This design was run with modified .lib files in place of the original ASAP7 PDK's. Gate delays, capacitances and power were changed (see the excerpt below), so these are not the results of the original ASAP7. The PDK's .lef, .gds and wire RC files are unchanged.

### src/rtl/tp_decision_selector.sv
// tp_decision_selector
// Collects one (degree, root-count) test pattern per accepted beat, builds a
// per-pattern correctable indicator and picks one winning pattern per frame.
// The result is held with a valid/ack handshake.
// Optional build macro: TP_DECISION_SELECTOR_MIN_DEG_EN
//   defined   -> lowest-degree correctable pattern wins (ties keep lower index)
//   undefined -> first correctable pattern in beat order wins
module tp_decision_selector #(
    parameter int TP_NUMS           = 8,
    parameter int BIT_WIDTH_DEG     = 2,
    parameter int BIT_WIDTH_ERR_CNT = 2,
    parameter int DEG_BYPASS        = 2
) (
    input  logic clk,
    input  logic in_ctr_nArst,
    input  logic in_ctr_Srst,
    input  logic in_ctr_start,
    input  logic in_tp_valid,
    input  logic [((BIT_WIDTH_DEG < 1) ? 1 : BIT_WIDTH_DEG)-1:0]         in_tp_deg,
    input  logic [((BIT_WIDTH_ERR_CNT < 1) ? 1 : BIT_WIDTH_ERR_CNT)-1:0] in_tp_errCnt,
    input  logic in_ctr_ack,
    output logic out_busy,
    output logic out_valid,
    output logic [((TP_NUMS < 1) ? 1 : TP_NUMS)-1:0] out_indicTP,
    output logic [((((TP_NUMS < 1) ? 1 : TP_NUMS) > 1) ? $clog2(TP_NUMS) : 1)-1:0] out_selIdx,
    output logic out_fail
);
    localparam int TPN   = (TP_NUMS < 1) ? 1 : TP_NUMS;
    localparam int DW    = (BIT_WIDTH_DEG < 1) ? 1 : BIT_WIDTH_DEG;
    localparam int EW    = (BIT_WIDTH_ERR_CNT < 1) ? 1 : BIT_WIDTH_ERR_CNT;
    localparam int W     = (DW > EW) ? DW : EW;
    localparam int IDX_W = (TPN > 1) ? $clog2(TPN) : 1;

    typedef enum logic [1:0] {IDLE, COLLECT, DONE} state_t;

    state_t           state;
    logic [IDX_W-1:0] cnt;
    logic             best_vld;
    logic [W-1:0]     deg_x, err_x;
    logic             ok, win, last_beat, start_frame;
`ifdef TP_DECISION_SELECTOR_MIN_DEG_EN
    logic [W-1:0]     best_deg;
`endif

    // Per-beat classification and selection decision.
    always_comb begin
        deg_x       = W'(in_tp_deg);
        err_x       = W'(in_tp_errCnt);
        ok          = (int'(deg_x) < DEG_BYPASS) || (deg_x == err_x);
        last_beat   = (cnt == IDX_W'(TPN - 1));
        start_frame = in_ctr_start && ((state == IDLE) || ((state == DONE) && in_ctr_ack));
`ifdef TP_DECISION_SELECTOR_MIN_DEG_EN
        // The first correctable pattern always wins, so an all-ones degree
        // that happens to be correctable is not lost against the reset value.
        win = ok && (!best_vld || (deg_x < best_deg));
`else
        win = ok && !best_vld;
`endif
    end

    // Frame FSM; all outputs are the registered state itself.
    always_ff @(posedge clk or negedge in_ctr_nArst) begin
        if (!in_ctr_nArst) begin
            state       <= IDLE;
            cnt         <= '0;
            best_vld    <= 1'b0;
            out_busy    <= 1'b0;
            out_valid   <= 1'b0;
            out_indicTP <= '0;
            out_selIdx  <= '0;
            out_fail    <= 1'b0;
`ifdef TP_DECISION_SELECTOR_MIN_DEG_EN
            best_deg    <= '1;
`endif
        end else if (in_ctr_Srst) begin
            state       <= IDLE;
            cnt         <= '0;
            best_vld    <= 1'b0;
            out_busy    <= 1'b0;
            out_valid   <= 1'b0;
            out_indicTP <= '0;
            out_selIdx  <= '0;
            out_fail    <= 1'b0;
`ifdef TP_DECISION_SELECTOR_MIN_DEG_EN
            best_deg    <= '1;
`endif
        end else begin
            case (state)
                IDLE: ;
                COLLECT: begin
                    if (in_tp_valid) begin
                        out_indicTP[cnt] <= ok;
                        if (win) begin
                            best_vld   <= 1'b1;
                            out_selIdx <= cnt;
`ifdef TP_DECISION_SELECTOR_MIN_DEG_EN
                            best_deg   <= deg_x;
`endif
                        end
                        if (last_beat) begin
                            state     <= DONE;
                            out_busy  <= 1'b0;
                            out_valid <= 1'b1;
                            out_fail  <= ~(best_vld | ok);
                        end else begin
                            cnt <= cnt + 1'b1;
                        end
                    end
                end
                DONE: begin
                    if (in_ctr_ack) begin
                        state     <= IDLE;
                        out_valid <= 1'b0;
                        out_fail  <= 1'b0;
                    end
                end
                default: state <= IDLE;
            endcase
            // Frame entry (from IDLE, or DONE with ack) overrides the above.
            if (start_frame) begin
                state       <= COLLECT;
                out_busy    <= 1'b1;
                cnt         <= '0;
                best_vld    <= 1'b0;
                out_indicTP <= '0;
                out_selIdx  <= '0;
`ifdef TP_DECISION_SELECTOR_MIN_DEG_EN
                best_deg    <= '1;
`endif
            end
        end
    end
endmodule

### config.mk
export PLATFORM = asap7
export DESIGN_NAME = tp_decision_selector
export DESIGN_NICKNAME = d
export VERILOG_FILES = /design/src/rtl/tp_decision_selector.sv
export SDC_FILE = /design/constraint.sdc
export NUM_CORES = 1
export LEC_CHECK = 0
export ABC_AREA = 1
export BC_NLDM_LIB_FILES = /design/modified/asap7sc7p5t_AO_RVT_FF_nldm_211120.lib /design/modified/asap7sc7p5t_INVBUF_RVT_FF_nldm_220122.lib /design/modified/asap7sc7p5t_OA_RVT_FF_nldm_211120.lib /design/modified/asap7sc7p5t_SIMPLE_RVT_FF_nldm_211120.lib /design/modified/asap7sc7p5t_SEQ_RVT_FF_nldm_220123.lib
export BUFFER_PORTS_ARGS = -buffer_cell BUFx2_ASAP7_75t_R
export CELL_PAD_IN_SITES_DETAIL_PLACEMENT = 0
export CELL_PAD_IN_SITES_GLOBAL_PLACEMENT = 1
export CORE_ASPECT_RATIO = 2
export CORE_MARGIN = 1
export CORE_UTILIZATION = 48
export CORNER = BC
export DETAILED_ROUTE_END_ITERATION = 12
export GPL_TIMING_DRIVEN = 0
export PLACE_DENSITY_LB_ADDON = 0.2
export RECOVER_POWER = 100
export SLEW_MARGIN = 20
export SYNTH_ARGS = -nofsm -noshare
export SYNTH_HDL_FRONTEND = slang
export SYNTH_SLANG_ARGS = --single-unit
export TNS_END_PERCENT = 5
### constraint.sdc
# times in ps, capacitances in fF
create_clock -name clk -period 200 [get_ports clk]
set_clock_uncertainty 5 [all_clocks]
set_input_delay 20 -clock clk [delete_from_list [all_inputs] [get_ports clk]]
set_output_delay 20 -clock clk [all_outputs]
set_load 1 [all_outputs]
### asap7_excerpts/config.mk
# From asap7/config.mk (excerpt)
# The design's config.mk overrides what is set with ?=.
export DONT_USE_CELLS          = *x1p*_ASAP7* *xp*_ASAP7*
export DONT_USE_CELLS          += SDF* ICG*
export IO_PLACER_H             ?= M4
export IO_PLACER_V             ?= M5
export PLACE_DENSITY ?= 0.60
export MIN_ROUTING_LAYER       ?= M2
export MIN_CLK_ROUTING_LAYER   ?= M4
export MAX_ROUTING_LAYER       ?= M7
### asap7_excerpts/tech.lef
# From asap7/lef/asap7_tech_1x_201209.lef (excerpt)
LAYER M2
  TYPE ROUTING ;
  DIRECTION HORIZONTAL ;
  WIDTH 0.018 ;
  PITCH 0.045 0.036 ;
END M2
LAYER M3
  TYPE ROUTING ;
  DIRECTION VERTICAL ;
  PITCH 0.036 ;
  WIDTH 0.018 ;
END M3
LAYER M4
  TYPE ROUTING ;
  DIRECTION HORIZONTAL ;
  PITCH 0.048 ;
  WIDTH 0.024 ;
END M4
LAYER M5
  TYPE ROUTING ;
  DIRECTION VERTICAL ;
  PITCH 0.048 ;
  WIDTH 0.024 ;
END M5
LAYER M6
  TYPE ROUTING ;
  DIRECTION HORIZONTAL ;
  PITCH 0.064 ;
  WIDTH 0.032 ;
END M6
LAYER M7
  TYPE ROUTING ;
  DIRECTION VERTICAL ;
  PITCH 0.064 ;
  WIDTH 0.032 ;
  TYPE ROUTING ;
  DIRECTION VERTICAL ;
END M7
# From asap7/lef/asap7sc7p5t_28_R_1x_220121a.lef (excerpt)
SITE asap7sc7p5t
  CLASS CORE ;
  SIZE 0.054 BY 0.270 ;
END asap7sc7p5t
### asap7_excerpts/setRC.tcl
# From asap7/setRC.tcl (excerpt)
# Resistance in kohm and capacitance in fF, per um of wire. Final timing uses extracted values instead.
set_layer_rc -layer M2 -resistance 4.62311E-02 -capacitance 1.84542E-01
set_layer_rc -layer M3 -resistance 3.63251E-02 -capacitance 1.53955E-01
set_layer_rc -layer M4 -resistance 2.03083E-02 -capacitance 1.89434E-01
set_layer_rc -layer M5 -resistance 1.93005E-02 -capacitance 1.71593E-01
set_layer_rc -layer M6 -resistance 1.18619E-02 -capacitance 1.76146E-01
set_layer_rc -layer M7 -resistance 1.25311E-02 -capacitance 1.47030E-01
set_wire_rc -signal -resistance 3.23151E-02 -capacitance 1.73323E-01
set_wire_rc -clock -resistance 5.13971E-02 -capacitance 1.44549E-01
### asap7_excerpts/modified/cells.lib
/* Modified .lib (not the original ASAP7 values) */
/* An excerpt, not the whole library; the values are the modified ones that the flow read. Cells:
   for some kinds of gate, the type with the most total area after synthesis of run 1. Some cells of
   the worst setup path after layout of run 1 are included. Some of that path's arcs have their
   delay table, with only the index points near the path's slews and loads. Of an arc's conditions,
   only those that set its delay on the path are kept. The other tables are samples, cut to their
   first index points. Units and nominal conditions, the same in each file, are given once.
   Everything else is left out. */
/* /design/modified/asap7sc7p5t_AO_RVT_FF_nldm_211120.lib (modified) */
library (asap7sc7p5t_AO_RVT_FF_nldm_211120) {
  delay_model : table_lookup;
  capacitive_load_unit (1,ff);
  leakage_power_unit : "1pW";
  time_unit : "1ps";
  voltage_unit : "1V";
  nom_voltage : 0.77;
  lu_table_template (delay_template_7x7_x1) {
    variable_1 : input_net_transition;
    variable_2 : total_output_net_capacitance;
  }
  power_lut_template (power_template_7x7_x1) {
    variable_1 : input_transition_time;
    variable_2 : total_output_net_capacitance;
  }
  cell (AOI21x1_ASAP7_75t_R) {
    area : 0.11664;
    leakage_power () {
      value : 104.222;
    }
    pin (Y) {
      direction : output;
      function : "(!A1 * !B) + (!A2 * !B)";
      timing () {
        related_pin : "B";
        timing_sense : negative_unate;
        timing_type : combinational;
        when : "(A1 * !A2)";
        cell_rise (delay_template_7x7_x1) {
          index_1 ("20, 40");
          index_2 ("0.36, 0.72, 1.44");
          values ( \
            "6.47482, 7.32435, 8.86701", \
            "8.28314, 9.37766, 11.4054" \
          );
        }
      }
      internal_power () {
        related_pin : "B";
        when : "(!A1 * !A2)";
        rise_power (power_template_7x7_x1) {
          index_1 ("5, 10");
          index_2 ("0.36, 0.72, 1.44");
          values ( \
            "0.354032, 0.359244, 0.364662", \
            "0.348074, 0.350966, 0.356067" \
          );
        }
      }
    }
    pin (A1) {
      direction : input;
      capacitance : 1.25219;
    }
    pin (A2) {
      direction : input;
      capacitance : 1.10067;
    }
    pin (B) {
      direction : input;
      capacitance : 1.25404;
    }
  }
}
/* /design/modified/asap7sc7p5t_INVBUF_RVT_FF_nldm_220122.lib (modified) */
library (asap7sc7p5t_INVBUF_RVT_FF_nldm_211120) {
  lu_table_template (delay_template_7x7_x1) {
    variable_1 : input_net_transition;
    variable_2 : total_output_net_capacitance;
  }
  cell (BUFx2_ASAP7_75t_R) {
    area : 0.0729;
    pin (Y) {
      direction : output;
      function : "A";
      timing () {
        related_pin : "A";
        timing_sense : positive_unate;
        timing_type : combinational;
        cell_fall (delay_template_7x7_x1) {
          index_1 ("5, 10, 20, 40, 80");
          index_2 ("5.76, 11.52, 23.04, 46.08");
          values ( \
            "11.4584, 15.5542, 23.4948, 39.2974", \
            "12.4085, 16.503, 24.4524, 40.2497", \
            "14.2593, 18.3289, 26.274, 42.0817", \
            "17.217, 21.3401, 29.2953, 45.0901", \
            "21.2954, 25.5327, 33.4667, 49.2366" \
          );
        }
      }
    }
    pin (A) {
      direction : input;
      capacitance : 0.455863;
    }
  }
  cell (BUFx3_ASAP7_75t_R) {
    area : 0.08748;
    leakage_power () {
      value : 195.697;
    }
    pin (Y) {
      direction : output;
      function : "A";
    }
    pin (A) {
      direction : input;
      capacitance : 0.547875;
    }
  }
  cell (INVx1_ASAP7_75t_R) {
    area : 0.04374;
    leakage_power () {
      value : 28.0499;
    }
    pin (Y) {
      direction : output;
      function : "!A";
      timing () {
        related_pin : "A";
        timing_sense : negative_unate;
        timing_type : combinational;
        cell_fall (delay_template_7x7_x1) {
          index_1 ("5, 10, 20");
          index_2 ("0.72, 1.44, 2.88, 5.76, 11.52");
          values ( \
            "3.4263, 4.65652, 7.10243, 11.9714, 21.6847", \
            "4.31461, 5.7938, 8.29988, 13.1215, 22.8167", \
            "5.43222, 7.41695, 10.482, 15.5119, 25.1378" \
          );
        }
      }
    }
    pin (A) {
      direction : input;
      capacitance : 0.519624;
    }
  }
}
/* /design/modified/asap7sc7p5t_OA_RVT_FF_nldm_211120.lib (modified) */
library (asap7sc7p5t_OA_RVT_FF_nldm_211120) {
  lu_table_template (delay_template_7x7_x1) {
    variable_1 : input_net_transition;
    variable_2 : total_output_net_capacitance;
  }
  cell (OAI21x1_ASAP7_75t_R) {
    area : 0.11664;
    leakage_power () {
      value : 130.036;
    }
    pin (Y) {
      direction : output;
      function : "(!A1 * !A2) + (!B)";
      timing () {
        related_pin : "A1";
        timing_sense : negative_unate;
        timing_type : combinational;
        cell_rise (delay_template_7x7_x1) {
          index_1 ("5, 10");
          index_2 ("0.72, 1.44, 2.88");
          values ( \
            "5.9468, 7.44123, 10.3327", \
            "7.12103, 8.59201, 11.4923" \
          );
        }
      }
    }
    pin (A1) {
      direction : input;
      capacitance : 1.23921;
    }
    pin (A2) {
      direction : input;
      capacitance : 1.07892;
    }
    pin (B) {
      direction : input;
      capacitance : 1.37889;
    }
  }
}
/* /design/modified/asap7sc7p5t_SIMPLE_RVT_FF_nldm_211120.lib (modified) */
library (asap7sc7p5t_SIMPLE_RVT_FF_nldm_250407) {
  lu_table_template (delay_template_7x7) {
    variable_1 : input_net_transition;
    variable_2 : total_output_net_capacitance;
  }
  power_lut_template (power_template_7x7) {
    variable_1 : input_transition_time;
    variable_2 : total_output_net_capacitance;
  }
  cell (AND3x1_ASAP7_75t_R) {
    area : 0.08748;
    cell_leakage_power : 104.461;
    leakage_power () {
      value : 104.461;
    }
    pin (Y) {
      direction : output;
      function : "(A * B * C)";
      timing () {
        related_pin : "A";
        timing_sense : positive_unate;
        timing_type : combinational;
        cell_rise (delay_template_7x7) {
          index_1 ("5, 10, 20");
          index_2 ("0.72, 1.44, 2.88");
          values ( \
            "13.3086, 15.4715, 19.1649", \
            "14.3695, 16.5205, 20.2082", \
            "16.4727, 18.6349, 22.3342" \
          );
        }
      }
    }
    pin (A) {
      direction : input;
      capacitance : 0.516124;
    }
    pin (B) {
      direction : input;
      capacitance : 0.483833;
    }
    pin (C) {
      direction : input;
      capacitance : 0.509879;
    }
  }
  cell (NAND2x1_ASAP7_75t_R) {
    area : 0.08748;
    cell_leakage_power : 138.013;
    leakage_power () {
      value : 138.013;
    }
    pin (Y) {
      direction : output;
      function : "(!A) + (!B)";
      timing () {
        related_pin : "A";
        timing_sense : negative_unate;
        timing_type : combinational;
        cell_rise (delay_template_7x7) {
          index_1 ("10, 20");
          index_2 ("1.44, 2.88");
          values ( \
            "9.81105, 13.181", \
            "12.6342, 16.137" \
          );
        }
      }
    }
    pin (A) {
      direction : input;
      capacitance : 0.873974;
    }
    pin (B) {
      direction : input;
      capacitance : 0.875246;
    }
  }
  cell (NOR2x1_ASAP7_75t_R) {
    area : 0.08748;
    cell_leakage_power : 53.6713;
    leakage_power () {
      value : 53.6713;
    }
    pin (Y) {
      direction : output;
      function : "(!A * !B)";
      timing () {
        related_pin : "B";
        timing_sense : negative_unate;
        timing_type : combinational;
        cell_rise (delay_template_7x7) {
          index_1 ("5, 10");
          index_2 ("1.44, 2.88, 5.76, 11.52");
          values ( \
            "5.158, 7.61807, 12.4467, 22.0255", \
            "6.12956, 8.6097, 13.4564, 23.0527" \
          );
        }
      }
      internal_power () {
        related_pin : "B";
        rise_power (power_template_7x7) {
          index_1 ("5, 10");
          index_2 ("0.72, 1.44");
          values ( \
            "0.594433, 0.60817", \
            "0.579159, 0.590551" \
          );
        }
      }
    }
    pin (A) {
      direction : input;
      capacitance : 0.806186;
    }
    pin (B) {
      direction : input;
      capacitance : 0.817101;
    }
  }
  cell (TIEHIx1_ASAP7_75t_R) {
    area : 0.04374;
    cell_leakage_power : 0.761064;
    leakage_power () {
      value : 0.761064;
    }
    pin (H) {
      direction : output;
      function : "1";
    }
  }
}
/* /design/modified/asap7sc7p5t_SEQ_RVT_FF_nldm_220123.lib (modified) */
library (asap7sc7p5t_SEQ_RVT_FF_nldm_220123) {
  lu_table_template (delay_template_7x7) {
    variable_1 : input_net_transition;
    variable_2 : total_output_net_capacitance;
  }
  power_lut_template (passive_power_template_7x1) {
    variable_1 : input_transition_time;
  }
  cell (DFFASRHQNx1_ASAP7_75t_R) {
    area : 0.37908;
    leakage_power () {
      value : 270.753;
    }
    pin (QN) {
      direction : output;
      function : "IQN";
      timing () {
        related_pin : "CLK";
        timing_sense : non_unate;
        timing_type : rising_edge;
        cell_fall (delay_template_7x7) {
          index_1 ("10, 20");
          index_2 ("0.72, 1.44");
          values ( \
            "20.5495, 22.6681", \
            "22.0627, 24.1779" \
          );
        }
      }
    }
    pin (CLK) {
      direction : input;
      capacitance : 0.387427;
      internal_power () {
        when : "(!D * !RESETN * !SETN * !QN)";
        rise_power (passive_power_template_7x1) {
          index_1 ("5, 10, 20");
          values ( \
            "0.34119, 0.336253, 0.331471" \
          );
        }
      }
    }
    pin (D) {
      direction : input;
      capacitance : 0.48004;
    }
    pin (RESETN) {
      direction : input;
      capacitance : 0.61824;
    }
    pin (SETN) {
      direction : input;
      capacitance : 0.896634;
    }
    ff (IQN,IQNN) {
      clear : "!SETN";
      clocked_on : "CLK";
      next_state : "!D";
      preset : "!RESETN";
    }
  }
}
Results with the modified .lib:
After elaboration in Yosys (flattened, before gate mapping)
Cells that the tools add are included.

Bits in registers: 20. Input port bits: 10. Output and inout port bits: 14. Word-level logic and storage cells: 87.

Add/sub/neg operators: 1. $lt $le $gt $ge: 3. Eq/ne operators: 12. Muxes and demuxes: 42. Bitwise operators: 2. Reductions and logical operators: 19.

Operator list (number): $mux 8 (4); $mux 3 (10); $mux 1 (18); $reduce_bool 3->1 (5); $ne 3x3->1 const B (4); $ne 4x4->1 const B (3); $mux 2 (5); $reduce_and 3->1 (3); $bwmux 8 (1); $reduce_and 4->1 (2); $pmux 2 s3 (1); $logic_and 1x1->1 (4); $lt 3x4->1 const B (1); $pmux 1 s2 (2); $add 3x1->3 const B (1); $demux 1 s3 (1); $eq 3x3->1 const B (1); $ge 3x1->1 const B (1); $ne 3x2->1 const B (1); $eq 2x1->1 const B (1); $eq 2x2->1 (1); $eq 2x2->1 const B (1); $logic_not 2->1 (1); $logic_or 1x1->1 (2); other kinds (5) (5).

Logic depth before layout (Yosys ltp)
Gate-level depths: netlist of run 1.

Word-level depth: 9. Depth in mapped cells: 10.

Worst setup path before layout of run 1
No wires, ideal clock.

Kind: reg-to-reg. From: reg state[1]. To: reg out_valid. Library setup time: 7.7 ps. Arrival: 81.5 ps. Data required time: 187.3 ps. Path slack: 105.7 ps. Stages on the path, launching flop included: 9. Buffers on the path: 0. Clock period less this slack: 94.3 ps. Path through: DFFASRHQNx1 > INVx2 > NOR3x1 > INVx1 > OAI21x1 > NOR2x2 > NOR2x1 > NOR2x1 > INVx2.

Word-level cells in the longest chain between the ends: 3.

Ends and longest elaborated chain: from (decl) (RTL line 36) `state_t state;`; from (signal assigned) (RTL line 64) `state <= IDLE;`; from (signal assigned) (RTL line 76) `state <= IDLE;`; from (signal assigned) (RTL line 101) `state <= DONE;`; $eq 2x1->1 / $eq 2x2->1 (equally long branches) (RTL line 88) `case (state)`; $ne 3x3->1 (no line) (tied with other cells); $reduce_and 4->1 (no line) / $mux 1 (equally long branches); to (signal assigned) (RTL line 80) `out_valid <= 1'b0;`; to (signal assigned) (RTL line 103) `out_valid <= 1'b1;`; to (signal assigned) (RTL line 113) `out_valid <= 1'b0;`; to (decl) (RTL line 23) `output logic out_valid,`.

Several ways; a longest one is shown, not always the timed one. A chain may end at the register's enable or synchronous reset.

Final worst setup path of run 1
From: reg state[0]. To: reg out_indicTP[2] (netlist name).

Word-level cells in the longest chain between the ends: 6.

Ends and longest elaborated chain: $eq 2x2->1 (RTL line 51) `start_frame = in_ctr_start && ((state == IDLE) || ((state == DONE) && in_ctr_ack));`; $logic_and 1x1->1 (RTL line 51); $logic_or 1x1->1 (RTL line 51); $logic_and 1x1->1 (RTL line 51); $reduce_bool 3->1 (no line) / $mux 8 (equally long branches); $reduce_and 2->1 (no line) / $mux 8 (equally long branches); to (signal, indexed assignment) (RTL line 92) `out_indicTP[cnt] <= ok;`; to (decl) (RTL line 24) `output logic [((TP_NUMS < 1) ? 1 : TP_NUMS)-1:0] out_indicTP,`.

Several ways; a longest one is shown, not always the timed one.

Use of the excerpt's cells after synthesis of run 1
Instances and area: DFFASRHQNx1 (number 20, area of all instances 7.582 µm²); NOR2x1 (number 34, area of all instances 2.974 µm²); AOI21x1 (number 13, area of all instances 1.516 µm²); INVx1 (number 34, area of all instances 1.487 µm²); NAND2x1 (number 12, area of all instances 1.050 µm²); AND3x1 (number 6, area of all instances 0.525 µm²); OAI21x1 (number 4, area of all instances 0.467 µm²); BUFx3 (number 4, area of all instances 0.350 µm²); TIEHIx1 (number 1, area of all instances 0.044 µm²); types not in the excerpt (14) (number 44, area of all instances 5.555 µm²); total (number 172, area of all instances 21.549 µm²).

Worst setup path after layout of run 1, arc by arc
With extracted wires. A load is pins plus wire; the timer also models wire resistance, so a delay can differ from the table's value at that load.

Kind: reg-to-reg. Clock arrival at the launching flip-flop: 18.5 ps.

Arcs: DFFASRHQNx1 (arc CLK to QN, transitions rise to fall, wire delay to the input 0.0 ps, input transition 12.8 ps, fanout 1, load 0.55 fF, cell delay 20.5 ps, output arrival 39.0 ps); BUFx2 (arc A to Y, transitions fall to fall, wire delay to the input 0.0 ps, input transition 7.0 ps, fanout 6, load 6.58 fF, cell delay 12.0 ps, output arrival 51.0 ps); NAND2x1 (arc A to Y, transitions fall to rise, wire delay to the input 0.4 ps, input transition 12.4 ps, fanout 2, load 2.86 fF, cell delay 13.8 ps, output arrival 65.1 ps); NOR2x2 (arc B to Y, transitions rise to fall, wire delay to the input 0.2 ps, input transition 19.6 ps, fanout 2, load 1.58 fF, cell delay 5.9 ps, output arrival 71.2 ps); NOR2x1 (arc B to Y, transitions fall to rise, wire delay to the input 0.1 ps, input transition 6.6 ps, fanout 5, load 4.36 fF, cell delay 10.1 ps, output arrival 81.4 ps); INVx1 (arc A to Y, transitions rise to fall, wire delay to the input 0.7 ps, input transition 19.4 ps, fanout 7, load 6.37 fF, cell delay 16.0 ps, output arrival 98.1 ps); BUFx2 (arc A to Y, transitions fall to fall, wire delay to the input 0.5 ps, input transition 26.3 ps, fanout 10, load 11.74 fF, cell delay 17.3 ps, output arrival 115.9 ps); AOI21x1 (arc B to Y, transitions fall to rise, wire delay to the input 4.0 ps, input transition 24.3 ps, fanout 1, load 0.59 fF, cell delay 7.4 ps, output arrival 127.3 ps); INVx1 (arc A to Y, transitions rise to fall, wire delay to the input 0.0 ps, input transition 8.5 ps, fanout 1, load 1.71 fF, cell delay 5.9 ps, output arrival 133.2 ps); NOR2x2 (arc B to Y, transitions fall to rise, wire delay to the input 0.1 ps, input transition 7.9 ps, fanout 1, load 0.56 fF, cell delay 3.7 ps, output arrival 137.0 ps).

Arrival: 137.1 ps. Data required time: 206.1 ps. Path slack: 69.0 ps.

Results with the modified .lib:
==> run metrics, run 1 <==
die area 77.3 µm²; Rel. slew slack 88.6%; Top FF cell, synth DFFASRHQNx1; Critical Path Start state[0]; RSZ-0062 raised after global routing no; Syn Std Cell Area 21.5 µm²; GRT overflow 0; Peak Freq 7640 MHz; critical path class register to register; fin area 25.6 µm²; critical path capture point type register; final clock period utilization by the worst path 65.5%; worst-skew pair later-pin latency 19 ps; highest routed layer M5; status complete, but fails checks; TNS Setup 0 ps; CP max FO 10; Detail Route Antenna Nets 0; initial drt markers 5; Core Region 43.1 µm²; DRC violations left 0; Starting Density 50.0%; IO Pins 24; Syn Area/Cell 0.125 µm²; via density per instance 4.97; sequential area share after synthesis 35.2%; largest net degree at the start of global routing 21; Worst IR Drop VDD 5.34 mV; # port buffers 22; violated checks negative hold slack; Die Ht 11.5 µm; first-pass GRT wire length 627 µm; final wirelength 367 µm; clock slew at reported path FFs 13 ps; Tot GR Track Use 6.45%; number of global-route vias before repair 1508; top cell type by total area after synthesis DFFASRHQNx1; slowest library cell on the worst path DFFASRHQNx1; Setup Fix Bufs, Post-CTS 0; Slew Viols, Final 0; share of cells above drive strength 1 23.6%; distinct cell type count after synthesis 23; max_cap viols 0; H-tree level count 1; post_cts resized 0; WL/cell 1.29 µm; Ant. Diodes 0; Arrival @ worst endpoint 137 ps; Crit Reg-Reg Endpoint out_indicTP[2]; DR vias 1412; CTS tree done; Setup crit end out_indicTP[2]; M4 wire length 22 µm; largest cells by area after synthesis DFFASRHQNx1 35%, NOR2x1 14%, AOI21x1 7.0%; # rows 34; hold-fix buffer count after cts 0; fin util 59.4%; Worst path max stage delay 20 ps; Cell Count, Final, Fillers Out 284; DR WL M3 221 µm; power per cell area 15400 nW/µm²; fin nets 228; placed instance area 26.0 µm²; clock buffer depth 2; Seq cells post-synth 20; Worst R2R Start state[0]; Hold Vio Cnt, Final 1; GP Congestion 0.533; die width 6.74 µm; cell chain of the critical path BUFx2 -> NAND2x1 -> NOR2x2 -> NOR2x1 -> INVx1 -> BUFx2 -> AOI21x1 -> INVx1 -> NOR2x2; top cell type's share of synthesized area 35.2%; DR pass1 iterations 2; # setup viols final 0; startpoint types register; hold_ws -0.0684 ps; CTS root buffer BUFx2; clock sink count 20; layout overhead on the synthesized area 18.9%; leakage 0.0154 µW; Worst-Margin Slew 36.6 ps; Final HPWL DP 303 µm; FF-to-FF path depth 9; M2 wire length 108 µm; YS warnings 1; Synth async-reset ratio 100%; hold crit path type input port to async pin; Final min period 131 ps; Req. time, crit path 206 ps; Post-synth top cells 34 x INVx1, 34 x NOR2x1, 20 x DFFASRHQNx1; dpl cells 281; Synth Instances 172; setup slack, reg-to-reg 69 ps; CTS Buf Count 3
-- how the worst min path moves through the flow --
stage             startpoint       endpoint  cells past startpoint
6_report        in_ctr_nArst       state[0]                      1
4_1_cts         in_ctr_nArst       out_busy                      1
5_1_grt         in_ctr_nArst       state[0]                      1
2_1_floorplan   in_ctr_nArst       best_vld                      0
3_3_place_gp   out_selIdx[2]  out_selIdx[2]                      1
3_5_place_dp   out_selIdx[2]  out_selIdx[2]                      1
-- through the flow --
stage          power [µW]  setup slack, ps
3_3_place_gp          353             98.9
5_1_grt               411             63.6
2_1_floorplan         321              106
6_report              394             69.0
3_5_place_dp          355             97.4
4_1_cts               418             97.0
-- state kept, by name, summed over array words and instances, names as in the netlist --
signal	flops
best_vld	1
cnt	3
out_busy	1
out_fail	1
out_indicTP	8
out_selIdx	3
out_valid	1
state	2
-- placed cells by master, fill, tap and decap left out, drive strengths merged --
master	count
INV	44
NOR2	43
BUF	31
DFFASRHQN	20
TIEHI	20
NAND2	16
AOI21	13
NOR3	6
AND3	6
OAI21	4
AOI211	3
AO21	3
NAND3	2
AND2	2
AO22	1
OA21	1
AOI22	1
-- final cells by class --
cell class | count | area (µm²)
Inverter | 44 | 2.03
Sequential cell | 20 | 7.58
Timing Repair Buffer | 22 | 1.60
Fill cell | 277 | 17.5
Tap cell | 68 | 1.98
Tie cell | 20 | 0.875
Multi-Input combinational cell | 101 | 10.8
Buffer | 6 | 0.496
Clock buffer | 3 | 0.219
-- power by group --
part	internal, µW	total, µW	switching [µW]
clock	25.1	63.9	38.8
combinational	75.0	198	123
sequential	122	132	9.34
-- cells by family (layout without fill, tap and decap cells) --
group	Yosys count	after routing	synth area share, %
buffers and inverters	50	75	13.3
AOI/OAI and AO/OA	26	26	14.7
and+or+nand+nor	75	75	36.7
DFF	20	20	35.2
other	1	20	0.203
-- worst max-delay path: cells and delay by family, from the launching register on --
family                 cells  cell delay, ps
buffers and inverters      4              51
and+or+nand+nor            4              33
DFF                        1              20
AOI/OAI and AO/OA          1               7
-- layer usage --
layer,global-route usage (%),up-vias
M1,-,578
M5,2.72,0
M3,15.3,56
M6,0,0
M7,0,-
M4,1.65,20
M2,10.9,758
Note: power is estimated with default switching activity, not from simulation.
==> inputs of run 2 (changes only) <==
--- a/config.mk
+++ b/config.mk
@@ -12,7 +12,7 @@
 export CELL_PAD_IN_SITES_GLOBAL_PLACEMENT = 1
 export CORE_ASPECT_RATIO = 2
 export CORE_MARGIN = 1
-export CORE_UTILIZATION = 48
+export CORE_UTILIZATION = 45
 export CORNER = BC
 export DETAILED_ROUTE_END_ITERATION = 12
 export GPL_TIMING_DRIVEN = 0
==> constraint.sdc (replaced) <==
# times in ps, capacitances in fF
create_clock -name clk -period 130 [get_ports clk]
set_clock_uncertainty 5 [all_clocks]
set_input_delay 13 -clock clk [delete_from_list [all_inputs] [get_ports clk]]
set_output_delay 13 -clock clk [all_outputs]
set_load 1 [all_outputs]
Results with the modified .lib:
==> run 2 against run 1 <==
  * Cell count up 1.1%
  * Critical path depth unchanged
  * Largest cell class unchanged
  * Final area up 1.9%
  * Utilization down 2.6 points
  * Largest power group unchanged
  * The run still ends with negative hold slack unresolved
==> run metrics, run 2 (synthesis results as in run 1) <==
hold crit path type input port to async pin; GP Congestion 0.508 (-4.7%); # setup viols final 0 (unchanged); worst-skew pair later-pin latency 19 ps (about the same); fillers 262 (-5.4%); CP dominant cell by count NOR2x2; Slew Viols, Final 0 (unchanged); CTS tree done; status complete, but fails checks; M4 wire length 19 µm (-14%); share of cells above drive strength 1 24.9% (+1.3 points); Req. time, crit path 136 ps (-70 ps); Detail Route Antenna Nets 0 (unchanged); Tot Pwr 630 µW (+60%); post_cts resized 0 (unchanged); Tot GR Track Use 5.77% (-0.68 points); final worst setup slack 17.6 ps (-51.4 ps); Crit Reg-Reg Endpoint out_indicTP[6]; Top Registers out_indicTP (8), cnt (3), out_selIdx (3); Crit path buffers/inverters 4 (unchanged); Arrival @ worst endpoint 118 ps (-19 ps); FF-to-FF path depth 9 (unchanged); Worst IR Drop VDD 10.1 mV (+90%); fin nets 229 (+0.44%); DR pass1 iterations 2 (unchanged); Core Region 45.9 µm² (+6.5%); Worst path max stage delay 22 ps (+2 ps); H-tree level count 1 (unchanged); largest net degree at the start of global routing 21 (unchanged); layout overhead on the synthesized area 21.1%; Ant. Diodes 0 (unchanged); DR vias 1395 (-1.2%); number of global-route vias before repair 1406 (-6.8%); CP max FO 10 (unchanged); final clock period utilization by the worst path 86.4% (+21 points); startpoint types register; WL/cell 1.26 µm (-2.1%); Die Ht 11.8 µm (+2.7%); final wirelength 363 µm (-1.1%); clock buffer depth 2 (unchanged); Final HPWL DP 295 µm (-2.7%); Worst R2R Start state[0]; Final min period 112 ps (-18.6 ps); CTS Buf Count 3 (unchanged); die width 6.89 µm (+2.3%); Rel. slew slack 88.9% (+0.37 points); Peak Freq 8900 MHz (+17%); Sequential Area 7.58 µm² (unchanged); area of the multi-input gates 10.9 µm² (+0.54%); violated checks negative hold slack; # port buffers 22 (unchanged); via density per instance 4.86 (-2.2%); Hold Vio Cnt, Final 5 (+4); slowest library cell on the worst path DFFASRHQNx1; setup slack, reg-to-reg 18 ps (-51 ps); TNS Setup 0 ps (unchanged); clock slew at reported path FFs 13 ps (about the same); highest routed layer M5; IO Pins 24 (unchanged); Worst-Margin Slew 35.5 ps (-1.18 ps); leakage 0.0161 µW (+4.5%); die area 81.2 µm² (+5.1%); RSZ-0062 raised after global routing no; max reg flops 8 (unchanged); DR WL M3 208 µm (-5.9%); GRT overflow 0 (unchanged); power per cell area 24100 nW/µm² (+57%); critical path class register to register; # rows 35 (+2.9%); leading cell type in the layout, fill and taps excluded INVx1; initial drt markers 23 (+18); DRC violations left 0 (unchanged); first-pass GRT wire length 607 µm (-3.2%); leading cell types in the layout, fill and taps excluded 36 x INVx1, 35 x NOR2x1, 27 x BUFx2; hold_ws -0.141 ps (-0.0728 ps); hold-fix buffer count after cts 1 (+1); Most flops, register out_indicTP; CTS root buffer BUFx2; critical path capture point type register; cell chain of the critical path BUFx6f -> NAND2x1 -> NOR2x2 -> NOR2x1 -> INVx4 -> BUFx12f -> AOI21x1 -> INVx1 -> NOR2x2; clock sink count 20 (unchanged); max_cap viols 0 (unchanged); Setup Fix Bufs, Post-CTS 0 (unchanged); Starting Density 46.9% (-3.0 points); CP delay by family, top simple AND/OR/NAND/NOR gates; worst slack at placement 28.9 ps (-68.4 ps); M2 wire length 120 µm (+11%)
[run 2: cell count changes in the layout (fill, tap and decap cells not counted)]
| cell | previous run | this run |
|---|---|---|
| BUFx12f | 0 | 1 |
| BUFx3 | 4 | 3 |
| NOR2x2 | 7 | 8 |
| NOR2x1 | 36 | 35 |
| INVx4 | 0 | 1 |
| INVx1 | 37 | 36 |
| BUFx6f | 0 | 1 |
[run 2: per-layer routing]
metal | up-vias | global-route usage [%]
M5 | 0 | 2.14
M6 | 0 | 0
M2 | 753 | 10.4
M7 | - | 0
M3 | 47 | 13.9
M1 | 580 | -
M4 | 15 | 1.35
[run 2: worst max path at each step]
stage | slack [ps] | start | depth (start not counted) | end
final | 18 | state[0] | 9 | out_indicTP[6]
after global routing | 14 | state[0] | 9 | out_indicTP[6]
after floorplan | 36 | state[1] | 8 | out_valid
after global placement | 30 | state[1] | 8 | out_valid
after CTS | 27 | state[1] | 8 | out_valid
after detailed placement | 29 | state[1] | 8 | out_valid
[run 2: cell type report]
cell class	count	share of cell area, %
Tie cell	20	3.35
Sequential cell	20	29.1
Timing Repair Buffer	23	6.42
Clock buffer	3	0.838
Inverter	44	7.93
Multi-Input combinational cell	101	41.7
Buffer	6	2.85
Tap cell	70	7.82
[run 2: power breakdown]
group / total [µW] / switching (µW) / internal, µW
Clock: 97.3 / 58.7 / 38.6
Sequential: 204 / 15.5 / 188
Combinational: 328 / 193 / 135
Total: 630 / 267 / 362
[run 2: metrics by stage]
step                area [µm²]  util, %  instances  hold slack, ps
floorplan                 22.4        -        191           -1.13
global placement          26.0     56.7        283            15.8
detailed placement        26.0     56.7        283            16.4
CTS                       26.3     57.3        287            1.20
global route              26.1     56.8        287           0.460
finish                    26.1     56.8        287          -0.141
==> inputs of run 3 (changes only) <==
--- a/config.mk
+++ b/config.mk
@@ -5,14 +5,13 @@
 export SDC_FILE = /design/constraint.sdc
 export NUM_CORES = 1
 export LEC_CHECK = 0
-export ABC_AREA = 1
 export BC_NLDM_LIB_FILES = /design/modified/asap7sc7p5t_AO_RVT_FF_nldm_211120.lib /design/modified/asap7sc7p5t_INVBUF_RVT_FF_nldm_220122.lib /design/modified/asap7sc7p5t_OA_RVT_FF_nldm_211120.lib /design/modified/asap7sc7p5t_SIMPLE_RVT_FF_nldm_211120.lib /design/modified/asap7sc7p5t_SEQ_RVT_FF_nldm_220123.lib
 export BUFFER_PORTS_ARGS = -buffer_cell BUFx2_ASAP7_75t_R
 export CELL_PAD_IN_SITES_DETAIL_PLACEMENT = 0
 export CELL_PAD_IN_SITES_GLOBAL_PLACEMENT = 1
 export CORE_ASPECT_RATIO = 2
 export CORE_MARGIN = 1
-export CORE_UTILIZATION = 45
+export CORE_UTILIZATION = 47
 export CORNER = BC
 export DETAILED_ROUTE_END_ITERATION = 12
 export GPL_TIMING_DRIVEN = 0
==> constraint.sdc (replaced) <==
# times in ps, capacitances in fF
create_clock -name clk -period 140 [get_ports clk]
set_clock_uncertainty 5 [all_clocks]
set_input_delay 14 -clock clk [delete_from_list [all_inputs] [get_ports clk]]
set_output_delay 14 -clock clk [all_outputs]
set_load 1 [all_outputs]
Results with the modified .lib:
==> run 3 against run 2 <==
  * The run now ends clean
  * Highest routed layer unchanged
  * Largest cell class is now flip-flops and latches
  * Global-route usage increased by 1.3 points
  * Total power decreased by 55%
  * Die area decreased by 22%
  * First-iteration DRC count decreased by 78%
  * Final area decreased by 21%
==> run metrics, run 3 <==
simple-gate portion of the synthesized area 22.9% (-14 points); Final HPWL DP 263 µm (-11%); leading cell type in the layout, fill and taps excluded BUFx2; # port buffers 22 (unchanged); WL/cell 1.49 µm (+18%); Die Ht 10.3 µm (-13%); TNS Setup 0 ps (unchanged); # setup viols final 0 (unchanged); Post-synth top cells 23 x INVx1, 20 x DFFASRHQNx1, 10 x OA211x2; DR vias 1239 (-11%); Req. time, crit path 146 ps (+9 ps); FF-to-FF path depth 6 (-3); top cell type's share of synthesized area 47.1% (+12 points); clock slew at reported path FFs 12 ps (about the same); startpoint types register; Syn Area/Cell 0.140 µm² (+12%); cell chain of the critical path BUFx2 -> OR3x1 -> OR4x1 -> BUFx2 -> OR5x1 -> OAI21x1; via density per instance 5.58 (+15%); M4 wire length 23 µm (+21%); Worst R2R Start cnt[0]; critical path class register to register; DR pass1 iterations 2 (unchanged); Logic pwr share 21.5% (-31 points); Synth Instances 115 (-33%); sw frac 30.9% (-12 points); Ant. Diodes 0 (unchanged); largest cells by area after synthesis DFFASRHQNx1 47%, OA211x2 7.2%, INVx1 6.2%; Seq cells post-synth 20 (unchanged); Tot GR Track Use 7.07% (+1.3 points); Starting Density 48.5% (+1.5 points); CP max FO 9 (-1); share of cells above drive strength 1 35.2% (+10 points); initial drt markers 5 (-78%); clock sink count 20 (unchanged); Crit Reg-Reg Endpoint out_fail; Worst path max stage delay 29 ps (+7 ps); clock share of power 31.5% (+16 points); Rel. slew slack 89.6% (+0.72 points); final clock period utilization by the worst path 93.9% (+7.5 points); fillers 204 (-22%); distinct cell type count after synthesis 26 (+13%); leading cell types in the layout, fill and taps excluded 35 x BUFx2, 23 x INVx1, 20 x DFFASRHQNx1, 20 x TIEHIx1, 10 x OA211x2; M2 wire length 101 µm (-16%); Arrival @ worst endpoint 137 ps (+19 ps); power per cell area 13700 nW/µm² (-43%); leakage 0.0134 µW (-17%); Syn Std Cell Area 16.1 µm² (-25%); CTS tree done; GRT overflow 0 (unchanged); Core Region 33.2 µm² (-28%); most common cell in the netlist INVx1; Top FF cell, synth DFFASRHQNx1; die width 6.14 µm (-11%); Peak Freq 7610 MHz (-15%); dpl cells 216 (-24%); YS warnings 1 (unchanged); IO Pins 24 (unchanged); CTS Buf Count 3 (unchanged); xor/xnor share of the synthesized area 0.995% (+1.0 points); top cell type by total area after synthesis DFFASRHQNx1; CTS root buffer BUFx2; sequential area share after synthesis 47.1% (+12 points); layout overhead on the synthesized area 28.1%; Top Registers out_indicTP (8), cnt (3), out_selIdx (3); number of global-route vias before repair 1290 (-8.3%); Flop pwr share 47.0% (+15 points); Most flops, register out_indicTP; switching power total 87.4 µW (-67%); largest family of logic cells by synthesized area simple AND/OR/NAND/NOR gates; RSZ-0062 raised after global routing no; Setup Fix Bufs, Post-CTS 0 (unchanged); H-tree level count 1 (unchanged); hold crit path type input port to async pin; critical path capture point type register; final wirelength 330 µm (-9.1%); worst-skew pair later-pin latency 18 ps (about the same); Detail Route Antenna Nets 0 (unchanged); max reg flops 8 (unchanged); Hold Vio Cnt, Final 0 (-5); CP dominant cell by count BUFx2; Pint 195 µW (-46%); post-synthesis adder-cell area fraction 0% (unchanged); largest net degree at the start of global routing 21 (unchanged); first-pass GRT wire length 573 µm (-5.6%); Final min period 131 ps (+19.1 ps); slowest library cell on the worst path OR5x1; clock buffer depth 2 (unchanged); die area 63.1 µm² (-22%); GP Congestion 0.520 (+2.3%); # rows 30 (-14%); DRC violations left 0 (unchanged); Worst IR Drop VDD 3.55 mV (-65%); status complete, no violations; Slew Viols, Final 0 (unchanged); max_cap viols 0 (unchanged); Synth async-reset ratio 100% (unchanged); Cell Count, Final, Fillers Out 222 (-23%); setup slack, reg-to-reg 9 ps (-9 ps); fin nets 174 (-24%); Worst-Margin Slew 33.1 ps (-2.31 ps); post-synthesis compound-gate area fraction 18.8% (+4.1 points); DR WL M3 192 µm (-7.7%)
run 3: cell families (layout without fill, tap and decap cells):
kind of cell | after synthesis | after routing
AOI/OAI and AO/OA | 25 | 25
xor gates and xnor gates | 1 | 1
buffers and inverters | 30 | 58
DFF | 20 | 20
other | 1 | 20
and+or+nand+nor | 38 | 38
run 3: layout make-up:
class                           count  area (µm²)  area share, %
Clock buffer                        3       0.219           1.06
Sequential cell                    20        7.58           36.7
Tie cell                           20       0.875           4.24
Inverter                           23        1.01           4.87
Tap cell                           60        1.75           8.47
Multi-Input combinational cell     64        6.88           33.3
Buffer                              7       0.510           2.47
Timing Repair Buffer               25        1.82           8.83
run 3: worst max path at each step:
stage,start,end,slack (ps),cells after the start
after detailed placement,cnt[0],out_fail,15,6
after global routing,cnt[0],out_fail,6,6
after global placement,cnt[0],out_fail,16,6
final,cnt[0],out_fail,9,6
after floorplan,cnt[0],out_fail,20,6
after CTS,cnt[0],out_fail,13,6
run 3: power groups by stage:
stage / Combinational [µW] / Sequential (µW) / Clock (µW)
floorplan: 42.3 / 135 / 0
global placement: 58.5 / 136 / 0
detailed placement: 59.2 / 136 / 0
CTS: 61.3 / 133 / 90.6
global route: 64.4 / 133 / 93.9
finish: 60.9 / 133 / 89.0
run 3: metrics by stage:
stage	hold WS, ps	total power (µW)	utilization (%)	setup slack (ps)	instance area, µm²
3_3_place_gp	15.8	194	61.1	16.4	20.3
2_1_floorplan	-0.128	178	-	19.5	16.9
4_1_cts	2.04	285	62.4	13.0	20.7
6_report	1.69	283	62.1	8.51	20.6
5_1_grt	2.62	291	62.1	5.95	20.6
3_5_place_dp	16.5	195	61.1	14.7	20.3
run 3: metal layers:
metal | global-route usage [%] | share of wire (%)
M5 | 2.51 | 3.9
M7 | 0 | 0
M2 | 13.3 | 31
M3 | 16.1 | 58
M6 | 0 | 0
M4 | 1.76 | 7.0
run 3: repair_timing:
action | 4_1_cts | 5_1_grt
resized for setup | 0 | 0
hold endpoints to repair | 22 | 0
hold buffers | 3 | 0
run 3: critical path, delay by kind of cell, from the launching register on:
family	cells	cell delay, ps
AND/OR/NAND/NOR	3	70
flip-flops	1	20
buffers and inverters	2	23
AO/OA/AOI/OAI	1	5
